Note: the PDK is modified. The flow below ran on ASAP7 with modified .lib files, in which the cells' delays, pin capacitances and power were randomly rescaled. The results are therefore not those of the original ASAP7. The other PDK files (.lef, .gds, wire RC) are unchanged.

===== config.mk =====
export PLATFORM = asap7
export DESIGN_NAME = pr_bridge_ctrl
export DESIGN_NICKNAME = d
export VERILOG_FILES = /design/src/rtl/pr_bridge_pkg.sv /design/src/rtl/pr_addr_decode.sv /design/src/rtl/pr_bridge_ctrl.sv
export SDC_FILE = /design/constraint.sdc
export NUM_CORES = 1
export LEC_CHECK = 0
export ABC_AREA = 1
export BC_NLDM_LIB_FILES = /design/modified/asap7sc7p5t_AO_RVT_FF_nldm_211120.lib /design/modified/asap7sc7p5t_INVBUF_RVT_FF_nldm_220122.lib /design/modified/asap7sc7p5t_OA_RVT_FF_nldm_211120.lib /design/modified/asap7sc7p5t_SIMPLE_RVT_FF_nldm_211120.lib /design/modified/asap7sc7p5t_SEQ_RVT_FF_nldm_220123.lib
export BUFFER_PORTS_ARGS = -buffer_cell BUFx2_ASAP7_75t_R
export CAP_MARGIN = 10
export CORE_UTILIZATION = 40
export CORNER = BC
export DETAILED_ROUTE_END_ITERATION = 10
export PLACE_DENSITY = 0.67
export SETUP_SLACK_MARGIN = 15.0
export SYNTH_ARGS = -nofsm -noshare
export SYNTH_HDL_FRONTEND = slang
export SYNTH_SLANG_ARGS = --single-unit

===== constraint.sdc =====
# times in ps, capacitances in fF
create_clock -name clk -period 175 [get_ports clk]
set_input_delay 26.25 -clock clk [delete_from_list [all_inputs] [get_ports clk]]
set_output_delay 26.25 -clock clk [all_outputs]
set_load 2 [all_outputs]

===== src/rtl/pr_bridge_pkg.sv =====
// Shared types and defaults for the peripheral bridge (pr_bridge_ctrl).
// Optional macro PR_BRIDGE_IRQ_SYNC_EN is consumed by the top module.
package pr_bridge_pkg;

    typedef enum logic [1:0] {
        IDLE = 2'd0,
        BUSY = 2'd1,
        DONE = 2'd2
    } state_e;

    localparam logic [31:0] DEF_DEV0_BASE       = 32'h0000_7F00;
    localparam logic [31:0] DEF_DEV1_BASE       = 32'h0000_7F10;
    localparam int unsigned DEF_DEV_SPAN        = 12;
    localparam int unsigned DEF_TIMEOUT_CYCLES  = 16;
    localparam int unsigned HWINT_W             = 6;

    // Offset form avoids wrap-around when base+span crosses the top of the space.
    function automatic logic in_window(input logic [31:0] addr,
                                       input logic [31:0] base,
                                       input int unsigned span);
        return (addr >= base) && ((addr - base) < span);
    endfunction

endpackage


===== src/rtl/pr_addr_decode.sv =====
// Combinational address decode: PrAddr -> {hit1, hit0} for the two timer windows.
module pr_addr_decode
    import pr_bridge_pkg::*;
#(
    parameter logic [31:0] DEV0_BASE = DEF_DEV0_BASE,
    parameter logic [31:0] DEV1_BASE = DEF_DEV1_BASE,
    parameter int unsigned DEV_SPAN  = DEF_DEV_SPAN
) (
    input  logic [31:0] PrAddr,
    output logic [1:0]  hit
);

    always_comb begin
        hit    = '0;
        hit[0] = in_window(PrAddr, DEV0_BASE, DEV_SPAN);
        hit[1] = in_window(PrAddr, DEV1_BASE, DEV_SPAN);
    end

endmodule


===== src/rtl/pr_bridge_ctrl.sv =====
// Memory-stage bridge to timer0/timer1: req/ack sequencing, stall, timeout, HWInt.
// Define PR_BRIDGE_IRQ_SYNC_EN to pass irq through a 2-flop synchronizer.
module pr_bridge_ctrl
    import pr_bridge_pkg::*;
#(
    parameter logic [31:0] DEV0_BASE      = DEF_DEV0_BASE,
    parameter logic [31:0] DEV1_BASE      = DEF_DEV1_BASE,
    parameter int unsigned DEV_SPAN       = DEF_DEV_SPAN,
    parameter int unsigned TIMEOUT_CYCLES = DEF_TIMEOUT_CYCLES
) (
    input  logic                clk,
    input  logic                reset,
    input  logic [31:0]         PrAddr,
    input  logic [31:0]         PrWD,
    input  logic                PrWE,
    input  logic                PrRE,
    input  logic                IntReq,
    output logic [31:0]         PrRD,
    output logic                stall,
    output logic                bus_err,
    output logic [1:0]          dev_sel,
    output logic                dev_req,
    output logic                dev_we,
    output logic [1:0]          dev_addr,
    output logic [31:0]         dev_wd,
    input  logic [1:0]          dev_ack,
    input  logic [31:0]         dev_rd0,
    input  logic [31:0]         dev_rd1,
    input  logic [1:0]          irq,
    output logic [HWINT_W-1:0]  HWInt
);

    localparam int unsigned        CNT_W    = $clog2(TIMEOUT_CYCLES);
    localparam logic [CNT_W-1:0]   CNT_LAST = CNT_W'(TIMEOUT_CYCLES - 1);

    logic [1:0]       hit;
    logic             go;
    logic             ack_hit;
    logic [31:0]      rd_sel;

    state_e           state_q, state_d;
    logic [CNT_W-1:0] cnt_q, cnt_d;
    logic [31:0]      PrRD_q, PrRD_d;
    logic             bus_err_q, bus_err_d;
    logic [1:0]       dev_sel_q, dev_sel_d;
    logic             dev_req_q, dev_req_d;
    logic             dev_we_q, dev_we_d;
    logic [1:0]       dev_addr_q, dev_addr_d;
    logic [31:0]      dev_wd_q, dev_wd_d;

    pr_addr_decode #(
        .DEV0_BASE (DEV0_BASE),
        .DEV1_BASE (DEV1_BASE),
        .DEV_SPAN  (DEV_SPAN)
    ) u_decode (
        .PrAddr (PrAddr),
        .hit    (hit)
    );

    assign go      = (PrWE | PrRE) & (|hit) & ~IntReq;
    // Only the device latched into dev_sel may complete the access.
    assign ack_hit = |(dev_ack & dev_sel_q);
    assign rd_sel  = dev_sel_q[1] ? dev_rd1 : dev_rd0;

    always_comb begin
        state_d    = state_q;
        cnt_d      = cnt_q;
        PrRD_d     = PrRD_q;
        bus_err_d  = bus_err_q;
        dev_sel_d  = dev_sel_q;
        dev_req_d  = dev_req_q;
        dev_we_d   = dev_we_q;
        dev_addr_d = dev_addr_q;
        dev_wd_d   = dev_wd_q;
        stall      = 1'b0;

        case (state_q)
            IDLE: begin
                if (go) begin
                    stall      = 1'b1;
                    dev_sel_d  = hit;
                    dev_we_d   = PrWE;
                    dev_addr_d = PrAddr[3:2];
                    dev_wd_d   = PrWD;
                    dev_req_d  = 1'b1;
                    cnt_d      = '0;
                    state_d    = BUSY;
                end
            end
            BUSY: begin
                stall = 1'b1;
                // Ack takes priority over a timeout landing in the same cycle.
                if (ack_hit) begin
                    if (!dev_we_q) begin
                        PrRD_d = rd_sel;
                    end
                    dev_req_d = 1'b0;
                    state_d   = DONE;
                end else if (cnt_q == CNT_LAST) begin
                    dev_req_d = 1'b0;
                    PrRD_d    = '0;
                    bus_err_d = 1'b1;
                    state_d   = DONE;
                end else begin
                    cnt_d = cnt_q + CNT_W'(1);
                end
            end
            DONE: begin
                bus_err_d = 1'b0;
                state_d   = IDLE;
            end
            default: begin
                state_d = IDLE;
            end
        endcase
    end

    always_ff @(posedge clk or posedge reset) begin
        if (reset) begin
            state_q    <= IDLE;
            cnt_q      <= '0;
            PrRD_q     <= '0;
            bus_err_q  <= 1'b0;
            dev_sel_q  <= '0;
            dev_req_q  <= 1'b0;
            dev_we_q   <= 1'b0;
            dev_addr_q <= '0;
            dev_wd_q   <= '0;
        end else begin
            state_q    <= state_d;
            cnt_q      <= cnt_d;
            PrRD_q     <= PrRD_d;
            bus_err_q  <= bus_err_d;
            dev_sel_q  <= dev_sel_d;
            dev_req_q  <= dev_req_d;
            dev_we_q   <= dev_we_d;
            dev_addr_q <= dev_addr_d;
            dev_wd_q   <= dev_wd_d;
        end
    end

    assign PrRD     = PrRD_q;
    assign bus_err  = bus_err_q;
    assign dev_sel  = dev_sel_q;
    assign dev_req  = dev_req_q;
    assign dev_we   = dev_we_q;
    assign dev_addr = dev_addr_q;
    assign dev_wd   = dev_wd_q;

`ifdef PR_BRIDGE_IRQ_SYNC_EN
    logic [1:0] irq_s1_q, irq_s1_d;
    logic [1:0] irq_s2_q, irq_s2_d;

    always_comb begin
        irq_s1_d = irq;
        irq_s2_d = irq_s1_q;
    end

    always_ff @(posedge clk or posedge reset) begin
        if (reset) begin
            irq_s1_q <= '0;
            irq_s2_q <= '0;
        end else begin
            irq_s1_q <= irq_s1_d;
            irq_s2_q <= irq_s2_d;
        end
    end

    assign HWInt = {{(HWINT_W-2){1'b0}}, irq_s2_q};
`else
    assign HWInt = {{(HWINT_W-2){1'b0}}, irq};
`endif

endmodule

===== asap7_excerpts/config.mk =====
# From asap7/config.mk (excerpt)
# The design's config.mk overrides what is set with ?=.
export DONT_USE_CELLS          = *x1p*_ASAP7* *xp*_ASAP7*
export DONT_USE_CELLS          += SDF* ICG*
export MIN_ROUTING_LAYER       ?= M2
export MIN_CLK_ROUTING_LAYER   ?= M4
export MAX_ROUTING_LAYER       ?= M7

===== asap7_excerpts/tech.lef =====
# From asap7/lef/asap7_tech_1x_201209.lef (excerpt)
LAYER M2
  TYPE ROUTING ;
  DIRECTION HORIZONTAL ;
  WIDTH 0.018 ;
  PITCH 0.045 0.036 ;
END M2
LAYER M3
  TYPE ROUTING ;
  DIRECTION VERTICAL ;
  PITCH 0.036 ;
  WIDTH 0.018 ;
END M3
LAYER M4
  TYPE ROUTING ;
  DIRECTION HORIZONTAL ;
  PITCH 0.048 ;
  WIDTH 0.024 ;
END M4
LAYER M5
  TYPE ROUTING ;
  DIRECTION VERTICAL ;
  PITCH 0.048 ;
  WIDTH 0.024 ;
END M5
LAYER M6
  TYPE ROUTING ;
  DIRECTION HORIZONTAL ;
  PITCH 0.064 ;
  WIDTH 0.032 ;
END M6
LAYER M7
  TYPE ROUTING ;
  DIRECTION VERTICAL ;
  PITCH 0.064 ;
  WIDTH 0.032 ;
  TYPE ROUTING ;
  DIRECTION VERTICAL ;
END M7
# From asap7/lef/asap7sc7p5t_28_R_1x_220121a.lef (excerpt)
SITE asap7sc7p5t
  CLASS CORE ;
  SIZE 0.054 BY 0.270 ;
END asap7sc7p5t

===== asap7_excerpts/setRC.tcl =====
# From asap7/setRC.tcl (excerpt)
# Resistance in kohm and capacitance in fF, per um of wire. Final timing uses extracted values instead.
set_layer_rc -layer M2 -resistance 4.62311E-02 -capacitance 1.84542E-01
set_layer_rc -layer M3 -resistance 3.63251E-02 -capacitance 1.53955E-01
set_layer_rc -layer M4 -resistance 2.03083E-02 -capacitance 1.89434E-01
set_layer_rc -layer M5 -resistance 1.93005E-02 -capacitance 1.71593E-01
set_layer_rc -layer M6 -resistance 1.18619E-02 -capacitance 1.76146E-01
set_layer_rc -layer M7 -resistance 1.25311E-02 -capacitance 1.47030E-01
set_wire_rc -signal -resistance 3.23151E-02 -capacitance 1.73323E-01
set_wire_rc -clock -resistance 5.13971E-02 -capacitance 1.44549E-01

===== asap7_excerpts/modified/cells.lib =====
/* modified .lib (not the original values) */
/* Excerpt of the modified library that the flow read. It holds, for a selection of cell families,
   the type with the most total area after synthesis of run 1. Some cells of the worst setup path
   after layout of run 1 are included. Some of that path's arcs have their delay table, with only
   the index points near the path's slews and loads. Further tables are examples, with their first
   few index points only. All files have the units and conditions of the first. Everything else is
   left out. */
/* /design/modified/asap7sc7p5t_AO_RVT_FF_nldm_211120.lib (modified) */
library (asap7sc7p5t_AO_RVT_FF_nldm_211120) {
  delay_model : table_lookup;
  capacitive_load_unit (1,ff);
  leakage_power_unit : "1pW";
  time_unit : "1ps";
  voltage_unit : "1V";
  nom_voltage : 0.77;
  lu_table_template (delay_template_7x7_x1) {
    variable_1 : input_net_transition;
    variable_2 : total_output_net_capacitance;
  }
  cell (AO21x1_ASAP7_75t_R) {
    area : 0.08748;
    leakage_power () {
      value : 190.275;
    }
    pin (Y) {
      direction : output;
      function : "(A1 * A2) + (B)";
      max_capacitance : 46.08;
      timing () {
        related_pin : "A1";
        timing_sense : positive_unate;
        timing_type : combinational;
        cell_rise (delay_template_7x7_x1) {
          index_1 ("5, 10, 20");
          index_2 ("0.72, 1.44");
          values ( \
            "10.0905, 11.952", \
            "10.809, 12.6735", \
            "11.9986, 13.8972" \
          );
        }
      }
    }
    pin (A1) {
      direction : input;
      capacitance : 0.651008;
    }
    pin (A2) {
      direction : input;
      capacitance : 0.665882;
    }
    pin (B) {
      direction : input;
      capacitance : 0.666186;
    }
  }
}
/* /design/modified/asap7sc7p5t_INVBUF_RVT_FF_nldm_220122.lib (modified) */
library (asap7sc7p5t_INVBUF_RVT_FF_nldm_211120) {
  lu_table_template (delay_template_7x7_x1) {
    variable_1 : input_net_transition;
    variable_2 : total_output_net_capacitance;
  }
  cell (BUFx12f_ASAP7_75t_R) {
    area : 0.26244;
    pin (Y) {
      direction : output;
      function : "A";
      max_capacitance : 368.64;
      timing () {
        related_pin : "A";
        timing_sense : positive_unate;
        timing_type : combinational;
        cell_rise (delay_template_7x7_x1) {
          index_1 ("5, 10");
          index_2 ("5.76, 11.52");
          values ( \
            "8.94482, 10.358", \
            "10.1005, 11.5105" \
          );
        }
      }
    }
    pin (A) {
      direction : input;
      capacitance : 1.87326;
    }
  }
  cell (BUFx2_ASAP7_75t_R) {
    area : 0.0729;
    leakage_power () {
      value : 188.744;
    }
    pin (Y) {
      direction : output;
      function : "A";
      max_capacitance : 92.16;
    }
    pin (A) {
      direction : input;
      capacitance : 0.41547;
    }
  }
  cell (INVx1_ASAP7_75t_R) {
    area : 0.04374;
    leakage_power () {
      value : 55.7737;
    }
    pin (Y) {
      direction : output;
      function : "!A";
      max_capacitance : 46.08;
      timing () {
        related_pin : "A";
        timing_sense : negative_unate;
        timing_type : combinational;
        cell_rise (delay_template_7x7_x1) {
          index_1 ("5, 10, 20");
          index_2 ("0.72, 1.44, 2.88");
          values ( \
            "3.60364, 4.97388, 7.65702", \
            "4.62915, 6.14069, 8.81174", \
            "6.08044, 8.08822, 11.252" \
          );
        }
      }
    }
    pin (A) {
      direction : input;
      capacitance : 0.546973;
    }
  }
}
/* /design/modified/asap7sc7p5t_OA_RVT_FF_nldm_211120.lib (modified) */
library (asap7sc7p5t_OA_RVT_FF_nldm_211120) {
  lu_table_template (delay_template_7x7_x1) {
    variable_1 : input_net_transition;
    variable_2 : total_output_net_capacitance;
  }
  power_lut_template (power_template_7x7_x1) {
    variable_1 : input_transition_time;
    variable_2 : total_output_net_capacitance;
  }
  cell (OAI21x1_ASAP7_75t_R) {
    area : 0.11664;
    leakage_power () {
      value : 149.267;
    }
    pin (Y) {
      direction : output;
      function : "(!A1 * !A2) + (!B)";
      max_capacitance : 46.08;
      timing () {
        related_pin : "A2";
        timing_sense : negative_unate;
        timing_type : combinational;
        cell_fall (delay_template_7x7_x1) {
          index_1 ("5, 10, 20, 40");
          index_2 ("0.72, 1.44, 2.88");
          values ( \
            "3.99146, 4.95644, 6.84821", \
            "4.57593, 5.60487, 7.50666", \
            "5.43761, 6.60023, 8.68797", \
            "6.60946, 8.04564, 10.5162" \
          );
        }
      }
      internal_power () {
        related_pin : "B";
        when : "(!A1 * A2)";
        rise_power (power_template_7x7_x1) {
          index_1 ("5, 10");
          index_2 ("0.72, 1.44");
          values ( \
            "0.448331, 0.457", \
            "0.437945, 0.443176" \
          );
        }
      }
    }
    pin (A1) {
      direction : input;
      capacitance : 1.16486;
    }
    pin (A2) {
      direction : input;
      capacitance : 1.01418;
    }
    pin (B) {
      direction : input;
      capacitance : 1.29616;
    }
  }
}
/* /design/modified/asap7sc7p5t_SIMPLE_RVT_FF_nldm_211120.lib (modified) */
library (asap7sc7p5t_SIMPLE_RVT_FF_nldm_250407) {
  lu_table_template (delay_template_7x7) {
    variable_1 : input_net_transition;
    variable_2 : total_output_net_capacitance;
  }
  power_lut_template (power_template_7x7) {
    variable_1 : input_transition_time;
    variable_2 : total_output_net_capacitance;
  }
  cell (AND4x1_ASAP7_75t_R) {
    area : 0.10206;
    cell_leakage_power : 105.269;
    leakage_power () {
      value : 105.269;
    }
    pin (Y) {
      direction : output;
      function : "(A * B * C * D)";
      max_capacitance : 46.08;
      timing () {
        related_pin : "A";
        timing_sense : positive_unate;
        timing_type : combinational;
        cell_rise (delay_template_7x7) {
          index_1 ("5, 10");
          index_2 ("0.72, 1.44");
          values ( \
            "16.1792, 18.6317", \
            "17.1631, 19.6145" \
          );
        }
      }
    }
    pin (A) {
      direction : input;
      capacitance : 0.5458;
    }
    pin (B) {
      direction : input;
      capacitance : 0.509503;
    }
    pin (C) {
      direction : input;
      capacitance : 0.508052;
    }
    pin (D) {
      direction : input;
      capacitance : 0.522946;
    }
  }
  cell (NAND2x1_ASAP7_75t_R) {
    area : 0.08748;
    pin (Y) {
      direction : output;
      function : "(!A) + (!B)";
      max_capacitance : 46.08;
      timing () {
        related_pin : "B";
        timing_sense : negative_unate;
        timing_type : combinational;
        cell_fall (delay_template_7x7) {
          index_1 ("5, 10");
          index_2 ("0.72, 1.44");
          values ( \
            "3.20016, 4.16407", \
            "3.9152, 5.06952" \
          );
        }
      }
    }
    pin (A) {
      direction : input;
      capacitance : 0.938713;
    }
    pin (B) {
      direction : input;
      capacitance : 0.940078;
    }
  }
  cell (NAND2x2_ASAP7_75t_R) {
    area : 0.1458;
    cell_leakage_power : 366.578;
    leakage_power () {
      value : 366.578;
    }
    pin (Y) {
      direction : output;
      function : "(!A) + (!B)";
      max_capacitance : 92.16;
      internal_power () {
        related_pin : "B";
        rise_power (power_template_7x7) {
          index_1 ("5, 10, 20");
          index_2 ("1.44, 2.88, 5.76");
          values ( \
            "0.553305, 0.60384, 0.648709", \
            "0.505145, 0.549241, 0.601868", \
            "0.486049, 0.510815, 0.549983" \
          );
        }
      }
    }
    pin (A) {
      direction : input;
      capacitance : 1.82621;
    }
    pin (B) {
      direction : input;
      capacitance : 1.93293;
    }
  }
  cell (NOR2x1_ASAP7_75t_R) {
    area : 0.08748;
    cell_leakage_power : 117.893;
    leakage_power () {
      value : 117.893;
    }
    pin (Y) {
      direction : output;
      function : "(!A * !B)";
      max_capacitance : 46.08;
      timing () {
        related_pin : "B";
        timing_sense : negative_unate;
        timing_type : combinational;
        cell_fall (delay_template_7x7) {
          index_1 ("5, 10");
          index_2 ("0.72, 1.44");
          values ( \
            "4.32344, 5.69098", \
            "5.32031, 6.80424" \
          );
        }
      }
    }
    pin (A) {
      direction : input;
      capacitance : 1.11123;
    }
    pin (B) {
      direction : input;
      capacitance : 1.12627;
    }
  }
  cell (OR2x2_ASAP7_75t_R) {
    area : 0.08748;
    cell_leakage_power : 145.247;
    leakage_power () {
      value : 145.247;
    }
    pin (Y) {
      direction : output;
      function : "(A) + (B)";
      max_capacitance : 92.16;
      timing () {
        related_pin : "A";
        timing_sense : positive_unate;
        timing_type : combinational;
        cell_rise (delay_template_7x7) {
          index_1 ("5, 10, 20");
          index_2 ("1.44, 2.88");
          values ( \
            "10.1414, 11.8137", \
            "11.2495, 12.9175", \
            "13.338, 15.0059" \
          );
        }
      }
    }
    pin (A) {
      direction : input;
      capacitance : 0.488001;
    }
    pin (B) {
      direction : input;
      capacitance : 0.486236;
    }
  }
  cell (TIEHIx1_ASAP7_75t_R) {
    area : 0.04374;
    cell_leakage_power : 1.07241;
    leakage_power () {
      value : 1.07241;
    }
    pin (H) {
      direction : output;
      function : "1";
    }
  }
  cell (XOR2x2_ASAP7_75t_R) {
    area : 0.16038;
    cell_leakage_power : 335.944;
    leakage_power () {
      value : 335.944;
    }
    pin (Y) {
      direction : output;
      function : "(A * !B) + (!A * B)";
      max_capacitance : 92.16;
      timing () {
        related_pin : "A";
        timing_sense : non_unate;
        timing_type : combinational;
        cell_rise (delay_template_7x7) {
          index_1 ("5, 10");
          index_2 ("1.44, 2.88");
          values ( \
            "12.909, 14.3537", \
            "13.729, 15.176" \
          );
        }
      }
    }
    pin (A) {
      direction : input;
      capacitance : 0.786703;
    }
    pin (B) {
      direction : input;
      capacitance : 0.854575;
    }
  }
}
/* /design/modified/asap7sc7p5t_SEQ_RVT_FF_nldm_220123.lib (modified) */
library (asap7sc7p5t_SEQ_RVT_FF_nldm_220123) {
  lu_table_template (delay_template_7x7) {
    variable_1 : input_net_transition;
    variable_2 : total_output_net_capacitance;
  }
  power_lut_template (passive_power_template_7x1) {
    variable_1 : input_transition_time;
  }
  cell (DFFASRHQNx1_ASAP7_75t_R) {
    area : 0.37908;
    leakage_power () {
      value : 440.45;
    }
    pin (QN) {
      direction : output;
      function : "IQN";
      max_capacitance : 46.08;
      timing () {
        related_pin : "CLK";
        timing_sense : non_unate;
        timing_type : rising_edge;
        cell_rise (delay_template_7x7) {
          index_1 ("5, 10, 20");
          index_2 ("0.72, 1.44, 2.88");
          values ( \
            "35.4661, 38.8568, 44.4532", \
            "36.9206, 40.321, 45.9201", \
            "39.5201, 42.9208, 48.5195" \
          );
        }
      }
    }
    pin (CLK) {
      direction : input;
      capacitance : 0.417616;
      internal_power () {
        when : "(!D * !RESETN * !SETN * !QN)";
        rise_power (passive_power_template_7x1) {
          index_1 ("5, 10, 20");
          values ( \
            "0.35457, 0.34944, 0.34447" \
          );
        }
      }
    }
    pin (D) {
      direction : input;
      capacitance : 0.517446;
    }
    pin (RESETN) {
      direction : input;
      capacitance : 0.666414;
    }
    pin (SETN) {
      direction : input;
      capacitance : 0.966502;
    }
    ff (IQN,IQNN) {
      clear : "!SETN";
      clocked_on : "CLK";
      next_state : "!D";
      preset : "!RESETN";
    }
  }
}

# results with the modified .lib
== Word level (Yosys, flattened, before mapping) ==
Index checks and enable logic that the tools add are counted.

* Add/subtract/negate cells: 3
* $lt $le $gt $ge: 4
* Equality and inequality tests: 9
* Muxes and demuxes: 21
* Bitwise logic cells: 5
* Reduce and logical (&&, ||, !) cells: 14

{| class="wikitable"
|+ Operators with widths
! kind !! count
|-
| 32-bit two-way mux || 4
|-
| 32-bit by 15-bit >= comparator with 1-bit output, second input constant || 2
|-
| 32-bit by 4-bit less-than comparator with 1-bit output, second input constant || 2
|-
| 32-bit by 15-bit subtractor with 32-bit output, second input constant || 2
|-
| 4-bit two-way mux || 3
|-
| 2-bit inequality test, second input constant || 5
|-
| 3-bit AND reduction || 3
|-
| 4-bit case mux with 2 select lines || 1
|-
| 1-bit two-way mux || 6
|-
| 2-bit two-way mux || 3
|-
| 1-bit case mux with 2 select lines || 3
|-
| 2-bit nonzero test || 3
|-
| 4-bit by 1-bit adder with 4-bit output, second input constant || 1
|-
| 4-bit == test, second input constant || 1
|-
| 2-bit case mux with 2 select lines || 1
|-
| 2-bit AND reduction || 2
|-
| 4-bit AND reduction || 1
|-
| 2-bit OR reduction || 2
|-
| 3-bit inequality test, second input constant || 1
|-
| 1-bit bitwise AND || 2
|-
| 2-bit bitwise AND || 1
|-
| 2-bit by 1-bit == test with 1-bit output, second input constant || 1
|-
| 2-bit == test, second input constant || 1
|-
| 1-bit logical AND || 2
|-
| other kinds (3) || 3
|}

* Register bits: 77
* Input port bits: 137

== Depth between registers and ports, before layout ==
Gate-level depths: netlist of run 1.

* Word-level depth: 8
* Mapped depth: 17
* Mapped depth without buffers: 15

== Hierarchy ==
A second synthesis of run 1 with hierarchy kept.

* Cell total of the unflattened synthesis: 671
* Area total of the unflattened synthesis: 81.225 um^2

{| class="wikitable"
|+ By module, submodules not included
! module !! times used !! cells each !! area each (um^2)
|-
| pr_bridge_ctrl || 1 || 542 || 67.797
|-
| pr_addr_decode || 1 || 129 || 13.428
|}

== Worst setup path before layout of run 1 ==
No wires, ideal clock.

* Path type: reg2reg
* Start point: reg dev_sel_q[1], in the netlist dev_sel[1]
* End point: reg PrRD_q[0], in the netlist PrRD[0]
* Arrival time: 153.1 ps
* Path slack: 7.9 ps
* Cell stages (with the launch flop): 10
* Path buffers: 2
* Clock period less this slack: 167.1 ps
* Cell sequence: DFFASRHQNx1 > BUFx2 > INVx1 > AO22x1 > INVx1 > NAND2x1 > AND2x2 > BUFx2 > AND4x1 > AO21x1

* Cells in the longest elaborated chain, start to end: 4
* Elaborated cells between the ends (all ways): 8
* Classes of those cells: eq/ne (1); mux (3); bitwise (1); reduce/logical (3)

{| class="wikitable"
|+ Ends and longest elaborated chain
! what !! RTL line !! RTL
|-
| start, declared || pr_bridge_ctrl.sv:45 || <nowiki>logic [1:0] dev_sel_q, dev_sel_d;</nowiki>
|-
| start signal, assigned || pr_bridge_ctrl.sv:134 || <nowiki>dev_sel_q <= dev_sel_d;</nowiki>
|-
| 2-bit bitwise AND || pr_bridge_ctrl.sv:62 || <nowiki>assign ack_hit = |(dev_ack & dev_sel_q);</nowiki>
|-
| 2-bit OR reduction || pr_bridge_ctrl.sv:62 ||
|-
| 2-bit inequality test (no line) or 2-bit nonzero test (tied branches) || -- ||
|-
| 3-bit AND reduction (no line) || -- ||
|-
| end signal, assigned || pr_bridge_ctrl.sv:132 || <nowiki>PrRD_q <= PrRD_d;</nowiki>
|-
| end, declared || pr_bridge_ctrl.sv:43 || <nowiki>logic [31:0] PrRD_q, PrRD_d;</nowiki>
|}

Parallel ways exist; a longest one is shown, timed or not. The select of a mux whose other input is x is not followed.
A chain may end at the register's enable or synchronous reset.

== Worst setup path in the final report of run 1 ==
* Start point: in PrAddr[15]
* End point: out stall

* Cells in the longest elaborated chain, start to end: 8
* Elaborated cells between the ends (all ways): 13
* Classes of those cells: add/sub (2); order compare (4); mux (2); bitwise (2); reduce/logical (3)

{| class="wikitable"
|+ Ends and longest elaborated chain
! what !! RTL line !! RTL
|-
| start, declared || pr_bridge_ctrl.sv:13 || <nowiki>input logic [31:0] PrAddr,</nowiki>
|-
| 32-bit by 15-bit subtractor with 32-bit output || pr_bridge_pkg.sv:21 || <nowiki>return (addr >= base) && ((addr - base) < span);</nowiki>
|-
| 32-bit by 4-bit less-than comparator with 1-bit output || pr_bridge_pkg.sv:21 ||
|-
| 1-bit logical AND || pr_bridge_pkg.sv:21 ||
|-
| 2-bit OR reduction * || pr_bridge_ctrl.sv:60 || <nowiki>assign go = (PrWE | PrRE) & (|hit) & ~IntReq;</nowiki>
|-
| 1-bit bitwise AND * (2 in a row) || pr_bridge_ctrl.sv:60 ||
|-
| 1-bit two-way mux * || pr_bridge_ctrl.sv:79 || <nowiki>if (go) begin</nowiki>
|-
| 1-bit case mux with 2 select lines * || pr_bridge_ctrl.sv:77 || <nowiki>case (state_q)</nowiki>
|-
| end, declared || pr_bridge_ctrl.sv:19 || <nowiki>output logic stall,</nowiki>
|}

Every way passes the cells marked *; elsewhere a longest branch is shown, timed or not.

== Cells and area after synthesis of run 1, for the excerpt's cell types ==
{| class="wikitable"
|+ Cells by type
! library cell !! count !! total area (um^2)
|-
| DFFASRHQNx1 || 77 || 29.189
|-
| OAI21x1 || 58 || 6.765
|-
| NAND2x2 || 42 || 6.124
|-
| AO21x1 || 65 || 5.686
|-
| NAND2x1 || 65 || 5.686
|-
| INVx1 || 115 || 5.030
|-
| AND4x1 || 33 || 3.368
|-
| NOR2x1 || 36 || 3.149
|-
| BUFx2 || 26 || 1.895
|-
| XOR2x2 || 7 || 1.123
|-
| BUFx12f || 4 || 1.050
|-
| OR2x2 || 7 || 0.612
|-
| TIEHIx1 || 1 || 0.044
|-
| other types (16) || 76 || 8.544
|-
| all cells || 612 || 78.265
|}

== Cell delays on the worst setup path of the routed design of run 1 ==
Loads are pin plus wire capacitance. Wire resistance can move a delay away from a plain table lookup.

* Path type: in2out
* Input arrival: 26.2 ps

{| class="wikitable"
|+ Arc by arc
! library cell !! arc !! edge in and out !! input wire delay (ps) !! slew at the input (ps) !! fanout !! output load (fF) !! cell delay (ps) !! output arrival (ps)
|-
| BUFx12f || A -> Y || rise -> rise || 0.2 || 0.5 || 3 || 3.51 || 7.3 || 33.7
|-
| NOR2x2 || A -> Y || rise -> fall || 0.3 || 4.4 || 3 || 3.96 || 7.3 || 41.3
|-
| NAND2x2 || A -> Y || fall -> rise || 0.2 || 10.6 || 5 || 6.69 || 10.3 || 51.7
|-
| NOR2x2 || A -> Y || rise -> fall || 0.7 || 16.6 || 3 || 3.86 || 9.9 || 62.4
|-
| NAND2x2 || B -> Y || fall -> rise || 0.4 || 12.0 || 5 || 5.19 || 8.6 || 71.4
|-
| BUFx3 || A -> Y || rise -> rise || 0.5 || 13.3 || 1 || 1.13 || 10.4 || 82.2
|-
| OAI21x1 || A2 -> Y || rise -> fall || 0.1 || 4.4 || 1 || 0.93 || 4.2 || 86.5
|-
| NAND2x1 || A -> Y || fall -> rise || 0.0 || 7.0 || 1 || 1.20 || 6.1 || 92.6
|-
| NOR2x1 || B -> Y || rise -> fall || 0.1 || 7.7 || 1 || 1.17 || 5.7 || 98.4
|-
| NAND3x1 || C -> Y || fall -> rise || 0.1 || 7.7 || 2 || 1.63 || 9.0 || 107.5
|-
| OAI21x1 || A2 -> Y || rise -> fall || 0.1 || 12.2 || 1 || 2.05 || 6.6 || 114.2
|-
| NAND2x2 || B -> Y || fall -> rise || 0.2 || 9.2 || 2 || 2.06 || 5.4 || 119.7
|-
| NAND2x1 || B -> Y || rise -> fall || 0.2 || 7.8 || 1 || 0.85 || 3.8 || 123.7
|-
| BUFx3 || A -> Y || fall -> fall || 0.1 || 5.1 || 1 || 2.15 || 9.8 || 133.6
|}

* Arrival time: 133.8 ps
* Required time: 148.8 ps
* Path slack: 14.9 ps

# results with the modified .lib
==> metrics.md, run 1 <==
| Metric | Value |
|---|---|
| Status | complete, no violations |
| All-Layer GR Usage | 8.48% |
| Worst-Skew Late Latency | 33 ps |
| Fraction of layout cells with a size suffix above 1 | between 40% and 50% |
| Fillers | ~1100 |
| CTS tree | done |
| Final antenna-violating net count | 0 |
| Share of synthesized flip-flops with an asynchronous set or reset | 100% |
| Via density | between 5 and 6 |
| Clock sink total | 77 |
| Io pins | 215 |
| Leakage | 152 nW |
| Fin crit share | slightly above 90% |
| Worst flop-to-flop path startpoint | cnt_q[0] |
| CP Class | primary input to output pin |
| Die width | approximately 16 µm |
| Yosys top cell by area | DFFASRHQNx1 |
| Hold path start | PrWD[0] |
| Sequential element share of the synthesized area | a little under two fifths |
| Synthesis-stage register bit count | 77 |
| Gate Count Post-Synth | between 600 and 700 |
| Peak VDD IR | a little under 5 mV |
| Final Cell Area | 107 µm² |
| Main flop type after synthesis | DFFASRHQNx1 |
| Register-to-Register Path Depth | 9 |
| Post-DP HPWL | around 1400 µm |
| Dpl cell area | about 100 µm² |
| Least-Margin Pin Slew | around 86 ps |
| Slew Limit Fails | 0 |
| PwrDens | 11800 nW/µm² |
| Wire per inst | 1.68 µm |
| M3 wire length | 861 µm |
| DR pass1 iterations | 2 |
| Xor/xnor cell area share of the yosys netlist | under 10% |
| Num CTS Buffers | 9 |
| Syn-to-layout area delta | 37.0% |
| Yosys warnings | 1 |
| Net count, final | 1102 |
| CTS Buffer Depth | 2 |
| Most frequent cell after synthesis | INVx1 |
| WP data arrival | between 100 and 150 ps |
| Final hold violation count | 0 |
| Wire length on M2 | around 680 µm |
| Largest family of logic cells by synthesized area | simple AND/OR/NAND/NOR gates |
| Critical Path Start Type | primary input |
| Core Rows | a little over 50 |
| Ranking of synthesized cells by area | DFFASRHQNx1 (37%), OAI21x1 (8.6%), NAND2x2 (7.8%) |
| Netlist Area Pre-Place | around 80 µm² |
| Clk slew on worst S/H paths | roughly 14 ps |
| Setup violators final | 0 |
| Vias in the first global route | ~5800 |
| Setup crit end kind | output pin |
| Post-route DRC violation count | 0 |
| Max Freq | approximately 6200 MHz |
| Fin Clk Skew | just over 2 ps |
| Max-cap viol count | 0 |
| Minimum clock period | between 150 and 200 ps |
| Core ar. | approximately 190 µm² |
| # diodes | 0 |
| Full die area | 256 µm² |
| Crit path from | PrAddr[15] |
| Worst slew margin | 73.1% |
| H-tree Lvls | 3 |
| FF-to-FF setup slack | slightly below 20 ps |
| Final wirelength | 1800 µm |
| Initial DRC Count | approximately 120 |
| Top-area cell type share of the netlist area | between 30% and 40% |
| GR Overflow Total | 0 |
| Total vias in the final route | roughly 6300 |
| Syn avg cell area | 0.128 µm² |
| Max Fanout on Critical Path | 5 |
| Starting density of the core | 40.8% |
| Simple-gate area share of the yosys netlist | between 30% and 40% |
| Wire length on M4 | ~160 µm |
| Critical Path End | stall |
| Die Height | approximately 16 µm |
| Hold Crit Depth | 4 |
| Clock root buffer | BUFx4 |
| Tot Pwr | ~1.3 mW |
| Critical path required time | between 100 and 150 ps |
| Port Buffers | between 200 and 250 |
| Largest net degree at the start of global routing | 35 |
| Fraction of the mapped netlist area in compound gates | 16.4% |
| First-pass GRT wire length | ~2800 µm |
| Top cells by count, synth | INVx1 (115), DFFASRHQNx1 (77), AO21x1 (65), NAND2x1 (65), OAI21x1 (58) |
| Hold WC Path Type | primary input to flip-flop |
| Global placement routability congestion | 0.551 |
| Netlist cell types | 29 |
| Critical R2R Capture | PrRD[7] |
| Post-synthesis adder-cell area fraction | 0% |
| RSZ-0062 raised after global routing | true |
layer usage:
metal  vias to the layer above  GRT usage, %
M7                           -             0
M6                           0        0.0245
M5                           2          3.03
M4                         113          2.78
M3                         386          16.6
M2                        3288          19.2
M1                        2523             -
report_power, final:
group	leakage (nW)	switching, mW	internal, mW
logic	129	0.120	0.194
clock network	2.37	0.208	0.259
registers	20.4	0.0000000884	0.488
total	152	0.328	0.941
metrics by stage:
stage                     setup slack, ps  utilization, %  setup TNS (ps)  hold slack (ps)  cells
final                                14.9            55.9               0             4.85   1072
after global routing                 9.78            55.9               0             3.24   1072
after CTS                            13.7            54.7               0             3.98   1057
after floorplan                      14.1               -               0             22.8    691
after detailed placement            -2.51            52.0           -18.2             32.8    997
after global placement             -0.945            52.0           -4.21             32.6    997
kinds of logic (layout without fill, tap and decap cells):
group,Yosys count,in the layout
AOI/OAI and AO/OA,126,126
xor gates and xnor gates,7,7
and+or+nand+nor,243,243
DFF,77,77
buffers and inverters,157,436
other,2,81
worst min-delay path by stage:
| stage | end | slack, ps |
|---|---|---|
| after floorplan | dev_wd[0] | 23 |
| after global placement | dev_wd[15] | 33 |
| after detailed placement | dev_wd[1] | 33 |
| after CTS | dev_wd[0] | 4 |
| after global routing | dev_wd[0] | 3 |
| final | dev_wd[0] | 5 |
sequential cells by signal, indices dropped and copies added (netlist names):
name      cells
state_q       2
dev_wd       32
bus_err       1
PrRD         32
dev_we        1
cnt_q         4
dev_addr      2
dev_req       1
dev_sel       2
layout by cell type, fill, tap and decap left out, types with 4 or more instances in the layout:
cell | synthesis | final
AND2x2 | 33 | 32
BUFx2 | 26 | 234
BUFx4 | 0 | 11
XOR2x2 | 7 | 7
NOR2x1 | 36 | 32
NAND2x1 | 65 | 59
AO21x1 | 65 | 65
TIELOx1 | 1 | 4
INVx1 | 115 | 114
BUFx6f | 4 | 17
NAND2x2 | 42 | 48
OAI21x1 | 58 | 58
DFFASRHQNx1 | 77 | 77
BUFx3 | 2 | 48
NAND3x1 | 14 | 13
NOR2x2 | 5 | 9
OR2x2 | 7 | 7
INVx2 | 3 | 4
TIEHIx1 | 1 | 77
AND4x1 | 33 | 33
NOR3x1 | 4 | 4
critical path: stages:
cell	delay, ps
BUFx12f	7
NOR2x2	7
NAND2x2	10
NOR2x2	10
NAND2x2	9
BUFx3	10
OAI21x1	4
NAND2x1	6
NOR2x1	6
NAND3x1	9
OAI21x1	7
NAND2x2	5
NAND2x1	4
BUFx3	10
final cells by class:
cell class	count	area [µm²]	share of cell area (%)
well taps	102	2.97	2.77
clock inverters	5	0.437	0.408
flip-flops and latches	77	29.2	27.2
repair buffers	301	24.1	22.5
multi-input cells	376	40.5	37.8
tie cells	81	3.54	3.30
clock buffers	11	1.12	1.05
inverters	119	5.34	4.98
what timing repair did:
action                                 CTS  global route
setup buffers                            9            14
setup endpoints to repair               25            17
pin swaps                                6            27
gates cloned                             0             1
endpoints found under the hold margin   35             0
resized for setup                        7            19
hold buffers                            35             0
No activity file was read; power rests on OpenSTA's default activity.
==> run 2: changes to the inputs <==
CORE_ASPECT_RATIO = 1.5   (was unset)
RECOVER_POWER = 25   (was unset)
# results with the modified .lib
==> run 2 against run 1 <==
Against the previous run: worst hold slack better by 0.17 ps; clock power fell by 4%; flip-flop and latch count unchanged; via count fell by 0.30%; combinational power about the same; clock skew is essentially flat; worst setup slack better by 0.98 ps; non-clock buffer count unchanged; sequential share of layout area fell by 0.13 points.
==> metrics.md, run 2 (same netlist as run 1, synthesis figures left out) <==
| Metric | Value |
|---|---|
| Clock root buffer | BUFx4 (unchanged) |
| Crit-path max cell delay | 11 ps (was 10 ps) |
| Max Freq | 6290 MHz (was 6250 MHz) |
| Most common cell after layout, fill and taps aside | BUFx2 (unchanged) |
| CP dominant cell by count | NAND2x2 (unchanged) |
| Post-DP HPWL | 1510 µm (was 1450 µm) |
| Core ar. | 194 µm² (was 192 µm²) |
| Total vias in the final route | 6293 (was 6312) |
| Slowest-stage cell, CP | NOR2x2 (was BUFx3) |
| Largest net degree at the start of global routing | 35 (unchanged) |
| GRT M2 Usage | 17.5% (was 19.2%) |
| First-pass GRT wire length | 2960 µm (was 2850 µm) |
| Critical R2R Capture | PrRD[15] (was PrRD[7]) |
| Clk slew on worst S/H paths | 13 ps (was 14 ps) |
| Final hold violation count | 0 (unchanged) |
| CP Class | primary input to output pin (unchanged) |
| Fraction of layout cells with a size suffix above 1 | 44.3% (was 44.2%) |
| Net count, final | 1102 (unchanged) |
| Critical Path Start Type | primary input (unchanged) |
| Peak VDD IR | 6.04 mV (was 4.97 mV) |
| Setup violators final | 0 (unchanged) |
| Worst Path Buf+Inv | 3 (unchanged) |
| Syn-to-layout area delta | 37.7% (was 37.0%) |
| Most frequent cells in the layout | BUFx2 (233), INVx1 (112), DFFASRHQNx1 (77), TIEHIx1 (77), AO21x1 (65) (was BUFx2 (234), INVx1 (114), DFFASRHQNx1 (77), TIEHIx1 (77), AO21x1 (65)) |
| WP data arrival | 133 ps (was 134 ps) |
| Die width | 13.4 µm (was 16.0 µm) |
| Full die area | 257 µm² (was 256 µm²) |
| H-tree Lvls | 3 (unchanged) |
| Slew Limit Fails | 0 (unchanged) |
| Register-to-Register Path Depth | 9 (unchanged) |
| Wire per inst | 1.69 µm (was 1.68 µm) |
| Hold WC Path Type | primary input to flip-flop (unchanged) |
| Worst slew margin | 78.9% (was 73.1%) |
| Crit-path cells | BUFx2 > NAND2x2 > NOR2x2 > NAND2x2 > BUFx6f > NAND2x1 > OAI21x1 > NAND2x1 > NOR3x1 > NAND2x2 > OAI21x1 > NAND2x2 > NAND2x1 > BUFx3 (was BUFx12f > NOR2x2 > NAND2x2 > NOR2x2 > NAND2x2 > BUFx3 > OAI21x1 > NAND2x1 > NOR2x1 > NAND3x1 > OAI21x1 > NAND2x2 > NAND2x1 > BUFx3) |
| Status | complete, no violations (unchanged) |
| Die Height | 19.1 µm (was 16.0 µm) |
| Critical path required time | 149 ps (about the same) |
| CTS Buffer Depth | 2 (unchanged) |
| Starting density of the core | 40.4% (was 40.8%) |
| GRT busiest layer | M3 (was M2) |
| All-Layer GR Usage | 9.00% (was 8.48%) |
| Via density | 5.75 (was 5.89) |
| Fin crit share | 90.9% (was 91.5%) |
| Io pins | 215 (unchanged) |
| Fillers | 1130 (was 1064) |
| FF-to-FF setup slack | 18 ps (was 20 ps) |
| Critical Path End | stall (unchanged) |
| Max-cap viol count | 0 (unchanged) |
| Crit path from | PrAddr[9] (was PrAddr[15]) |
| Vias in the first global route | 6269 (was 5805) |
| GR Overflow Total | 0 (unchanged) |
| Least-Margin Pin Slew | 67.5 ps (was 86.2 ps) |
| Initial DRC Count | 77 (was 123) |
| Crit path max-delay family | simple AND/OR/NAND/NOR gates (unchanged) |
| Worst-Skew Late Latency | 34 ps (was 33 ps) |
| Dpl cell area | 101 µm² (was 99.7 µm²) |
| Final Cell Area | 108 µm² (was 107 µm²) |
| PwrDens | 11600 nW/µm² (was 11800 nW/µm²) |
| Final wirelength | 1850 µm (was 1800 µm) |
| Grt M4 use | 3.01% (was 2.78%) |
| RSZ-0062 raised after global routing | true (unchanged) |
| Port Buffers | 204 (unchanged) |
| Num CTS Buffers | 9 (unchanged) |
| Crit path depth | 14 (unchanged) |
| Worst flop-to-flop path startpoint | cnt_q[0] (unchanged) |
| DR pass1 iterations | 3 (was 2) |
| Final antenna-violating net count | 0 (unchanged) |
| Clock sink total | 77 (unchanged) |
| Finished Core Util | 55.6% (was 55.9%) |
| Core Rows | 63 (was 51) |
| Minimum clock period | 159 ps (was 160 ps) |
| Fin Clk Skew | 2.07 ps (was 2.03 ps) |
| Post-route DRC violation count | 0 (unchanged) |
| Max Fanout on Critical Path | 4 (was 5) |
| # diodes | 0 (unchanged) |
| Global placement routability congestion | 0.563 (was 0.551) |
| Leakage | 152 nW (about the same) |
| GRT M3 Usage | 19.6% (was 16.6%) |
| Setup crit end kind | output pin (unchanged) |
| CTS tree | done (unchanged) |
run 2: cell types whose count changed in the layout (fill, tap and decap cells not counted), moves of 2 or more:
cell	change
INVx3	+2
BUFx6f	-2
INVx4	-2
INVx1	-2
BUFx3	+3
run 2: cell type report:
class,instances,area [µm²],area share (%)
multi-input cells,376,40.5,37.6
clock buffers,11,1.12,1.04
clock inverters,4,0.306,0.284
inverters,119,5.39,5.01
tie cells,81,3.54,3.29
well taps,126,3.67,3.41
flip-flops and latches,77,29.2,27.1
repair buffers,301,24.0,22.3
run 2: where the power goes:
part	internal [mW]	switching (mW)
combinational	0.194	0.119
clock	0.253	0.198
sequential	0.488	0.0000000904
total	0.935	0.316
run 2: layer usage:
| layer | vias to the layer above | wire, µm |
|---|---|---|
| M1 | 2521 | - |
| M3 | 364 | 958 |
| M4 | 115 | 173 |
| M7 | - | 0 |
| M6 | 0 | 0 |
| M2 | 3293 | 605 |
| M5 | 0 | 112 |
run 2: tightest hold or removal path, cell delays in order:
cell	delay (ps)
BUFx2	8
BUFx2	10
NAND2x2	4
OAI21x1	3
run 2: worst min path at each step:
stage,cells past startpoint,startpoint,end,slack [ps]
global placement,1,dev_wd[5],dev_wd[5],33
global route,4,PrWD[20],dev_wd[20],2
CTS,4,PrWD[23],dev_wd[23],4
finish,4,PrWD[14],dev_wd[14],5
floorplan,2,PrWD[0],dev_wd[0],23
detailed placement,1,dev_wd[31],dev_wd[31],33
run 2: timing repair:
| item | CTS | global route |
|---|---|---|
| endpoints found under the hold margin | 39 | 0 |
| hold buffers | 36 | 0 |
| pin swaps | 24 | 26 |
| setup buffers | 15 | 5 |
| endpoints found under the setup margin | 24 | 2 |
| resized for setup | 24 | 9 |
run 2: through the flow:
| stage | total power [mW] | setup TNS [ps] | std cells | hold slack, ps | worst slack (ps) |
|---|---|---|---|---|---|
| floorplan | 0.649 | 0 | 691 | 22.8 | 14.1 |
| global placement | 0.771 | 0 | 1024 | 32.5 | 0.142 |
| detailed placement | 0.772 | -2.44 | 1024 | 33.0 | -1.13 |
| CTS | 1.26 | 0 | 1090 | 3.50 | 14.2 |
| global route | 1.29 | 0 | 1095 | 2.43 | 10.3 |
| finish | 1.25 | 0 | 1095 | 5.03 | 15.9 |
==> run 3: changes to the inputs <==
CORE_ASPECT_RATIO = unset   (was 1.5)
# results with the modified .lib
==> run 3 against run 2 <==
Against the previous run: first-iteration DRC count increased by 83%; flip-flop and latch count unchanged; maximum frequency down 0.68%; clock-buffer cell count did not move; utilization increased by 0.24 points; power rose by 1.2%; die area fell by 0.46%; clock skew increased by 0.056 ps; worst setup slack worse by 1.1 ps; global-route usage down 0.52 points; final area fell by 0.60%; register-to-register slack hardly changed.
==> metrics.md, run 3 (same netlist as run 1, synthesis figures left out) <==
| Metric | Value |
|---|---|
| Crit-path cells | BUFx12f > NOR2x2 > NAND2x2 > NOR2x2 > NAND2x2 > BUFx3 > OAI21x1 > NAND2x1 > NOR2x1 > NAND3x1 > OAI21x1 > NAND2x2 > NAND2x1 > BUFx3 (was BUFx2 > NAND2x2 > NOR2x2 > NAND2x2 > BUFx6f > NAND2x1 > OAI21x1 > NAND2x1 > NOR3x1 > NAND2x2 > OAI21x1 > NAND2x2 > NAND2x1 > BUFx3) |
| Full die area | 256 µm² (was 257 µm²) |
| Final hold violation count | 0 (unchanged) |
| Clk slew on worst S/H paths | 13 ps (about the same) |
| Final antenna-violating net count | 0 (unchanged) |
| Worst-Skew Late Latency | 33 ps (was 34 ps) |
| DR pass1 iterations | 3 (unchanged) |
| Post-route DRC violation count | 0 (unchanged) |
| Clock root buffer | BUFx4 (unchanged) |
| Fin Clk Skew | 2.13 ps (was 2.07 ps) |
| Worst slew margin | 75.0% (was 78.9%) |
| Vias in the first global route | 5805 (was 6269) |
| Leakage | 151 nW (was 152 nW) |
| # diodes | 0 (unchanged) |
| Total vias in the final route | 6293 (unchanged) |
| Fraction of layout cells with a size suffix above 1 | 44.2% (was 44.3%) |
| Io pins | 215 (unchanged) |
| PwrDens | 11800 nW/µm² (was 11600 nW/µm²) |
| Global placement routability congestion | 0.551 (was 0.563) |
| Crit-path max cell delay | 10 ps (was 11 ps) |
| CP Class | primary input to output pin (unchanged) |
| Least-Margin Pin Slew | 80.1 ps (was 67.5 ps) |
| CTS tree | done (unchanged) |
| Via density | 5.87 (was 5.75) |
| Post-DP HPWL | 1450 µm (was 1510 µm) |
| Die width | 16.0 µm (was 13.4 µm) |
| Core ar. | 192 µm² (was 194 µm²) |
| Net count, final | 1102 (unchanged) |
| Critical Path Start Type | primary input (unchanged) |
| Clock sink total | 77 (unchanged) |
| WP data arrival | 134 ps (was 133 ps) |
| CTS Buffer Depth | 2 (unchanged) |
| Status | complete, no violations (unchanged) |
| Setup violators final | 0 (unchanged) |
| Initial DRC Count | 141 (was 77) |
| Most common cell after layout, fill and taps aside | BUFx2 (unchanged) |
| Num CTS Buffers | 9 (unchanged) |
| RSZ-0062 raised after global routing | true (unchanged) |
| Slew Limit Fails | 0 (unchanged) |
| Fin crit share | 91.5% (was 90.9%) |
| Starting density of the core | 40.8% (was 40.4%) |
| Fin Setup TNS | 0 ps (unchanged) |
| Port Buffers | 204 (unchanged) |
| Max-cap viol count | 0 (unchanged) |
| Minimum clock period | 160 ps (was 159 ps) |
| Core Rows | 51 (was 63) |
| CP dominant cell by count | NAND2x2 (unchanged) |
| Syn-to-layout area delta | 36.8% (was 37.7%) |
| Setup crit end kind | output pin (unchanged) |
| Most frequent cells in the layout | BUFx2 (236), INVx1 (114), DFFASRHQNx1 (77), TIEHIx1 (77), AO21x1 (65) (was BUFx2 (233), INVx1 (112), DFFASRHQNx1 (77), TIEHIx1 (77), AO21x1 (65)) |
| Max Freq | 6240 MHz (was 6290 MHz) |
| All-Layer GR Usage | 8.48% (was 9.00%) |
| Hold WC Path Type | primary input to asynchronous set/reset pin (was primary input to flip-flop) |
| Crit path max-delay family | simple AND/OR/NAND/NOR gates (unchanged) |
| H-tree Lvls | 3 (unchanged) |
| Final Cell Area | 107 µm² (was 108 µm²) |
| Largest net degree at the start of global routing | 35 (unchanged) |
| Max Fanout on Critical Path | 5 (was 4) |
| Slowest-stage cell, CP | BUFx3 (was NOR2x2) |
| Wire per inst | 1.68 µm (was 1.69 µm) |
| Peak VDD IR | 4.95 mV (was 6.04 mV) |
| GR Overflow Total | 0 (unchanged) |
| Dpl cell area | 99.7 µm² (was 101 µm²) |
| Critical path required time | 149 ps (about the same) |
| Worst Path Buf+Inv | 3 (unchanged) |
| First-pass GRT wire length | 2850 µm (was 2960 µm) |
| Die Height | 16.0 µm (was 19.1 µm) |
| Final wirelength | 1800 µm (was 1850 µm) |
[run 3: changes by cell type in the layout (fill, tap and decap cells not counted), sizes merged]
cell and change:
INV +1
[run 3: worst paths after layout]
kind / from / endpoint / slack (ps) / cells after the start
max in group asynchronous: reset / dev_wd[27] / 108 / 3
max reg2reg: cnt_q[0] / PrRD[7] / 20 / 9
min in group clk: PrWD[0] / dev_wd[0] / 5 / 4
min: reset / dev_wd[22] / 4 / 2
max: PrAddr[15] / stall / 15 / 14
min reg2reg: dev_wd[17] / dev_wd[17] / 33 / 1
[run 3: final cells by class]
type | count | area, µm²
clock buffers | 11 | 1.12
clock inverters | 5 | 0.437
fillers | 1065 | 84.8
inverters | 119 | 5.34
multi-input cells | 376 | 40.5
flip-flops and latches | 77 | 29.2
well taps | 102 | 2.97
tie cells | 81 | 3.54
repair buffers | 301 | 24.0
[run 3: metal layers]
layer / up-vias / wire length (µm) / GRT usage [%]
M1: 2522 / - / -
M2: 3294 / 676 / 19.2
M3: 362 / 864 / 16.6
M4: 113 / 155 / 2.78
M5: 2 / 99 / 3.03
M6: 0 / 0 / 0.0245
M7: - / 0 / 0
[run 3: stage by stage]
stage | power (mW) | hold WS [ps] | setup WS (ps) | util [%] | std cells
after floorplan | 0.649 | 22.8 | 14.1 | - | 691
after global placement | 0.773 | 32.6 | -0.945 | 52.0 | 997
after detailed placement | 0.773 | 32.8 | -2.51 | 52.0 | 997
after CTS | 1.26 | 3.98 | 13.7 | 54.7 | 1057
after global routing | 1.30 | 3.24 | 9.78 | 55.8 | 1072
final | 1.27 | 4.26 | 14.8 | 55.8 | 1072
[run 3: where the power goes]
group / internal [mW] / leakage (nW) / switching (mW)
registers: 0.488 / 20.4 / 0.0000000884
logic: 0.192 / 129 / 0.120
clock network: 0.259 / 2.37 / 0.208
[run 3: what timing repair did]
| action | CTS | global route |
|---|---|---|
| endpoints found under the setup margin | 25 | 17 |
| cloned | 0 | 1 |
| resized for setup | 7 | 19 |
| setup buffers | 9 | 14 |
| pin swaps | 6 | 27 |
| hold buffers | 35 | 0 |
| hold endpoints to repair | 35 | 0 |
[run 3: worst register-to-register path, delay by kind of cell (launching register included)]
kind                   cells  stage delay, ps
flip-flops                 1              42
AND/OR/NAND/NOR            5              49
AO/OA/AOI/OAI              2              26
buffers and inverters      2              26
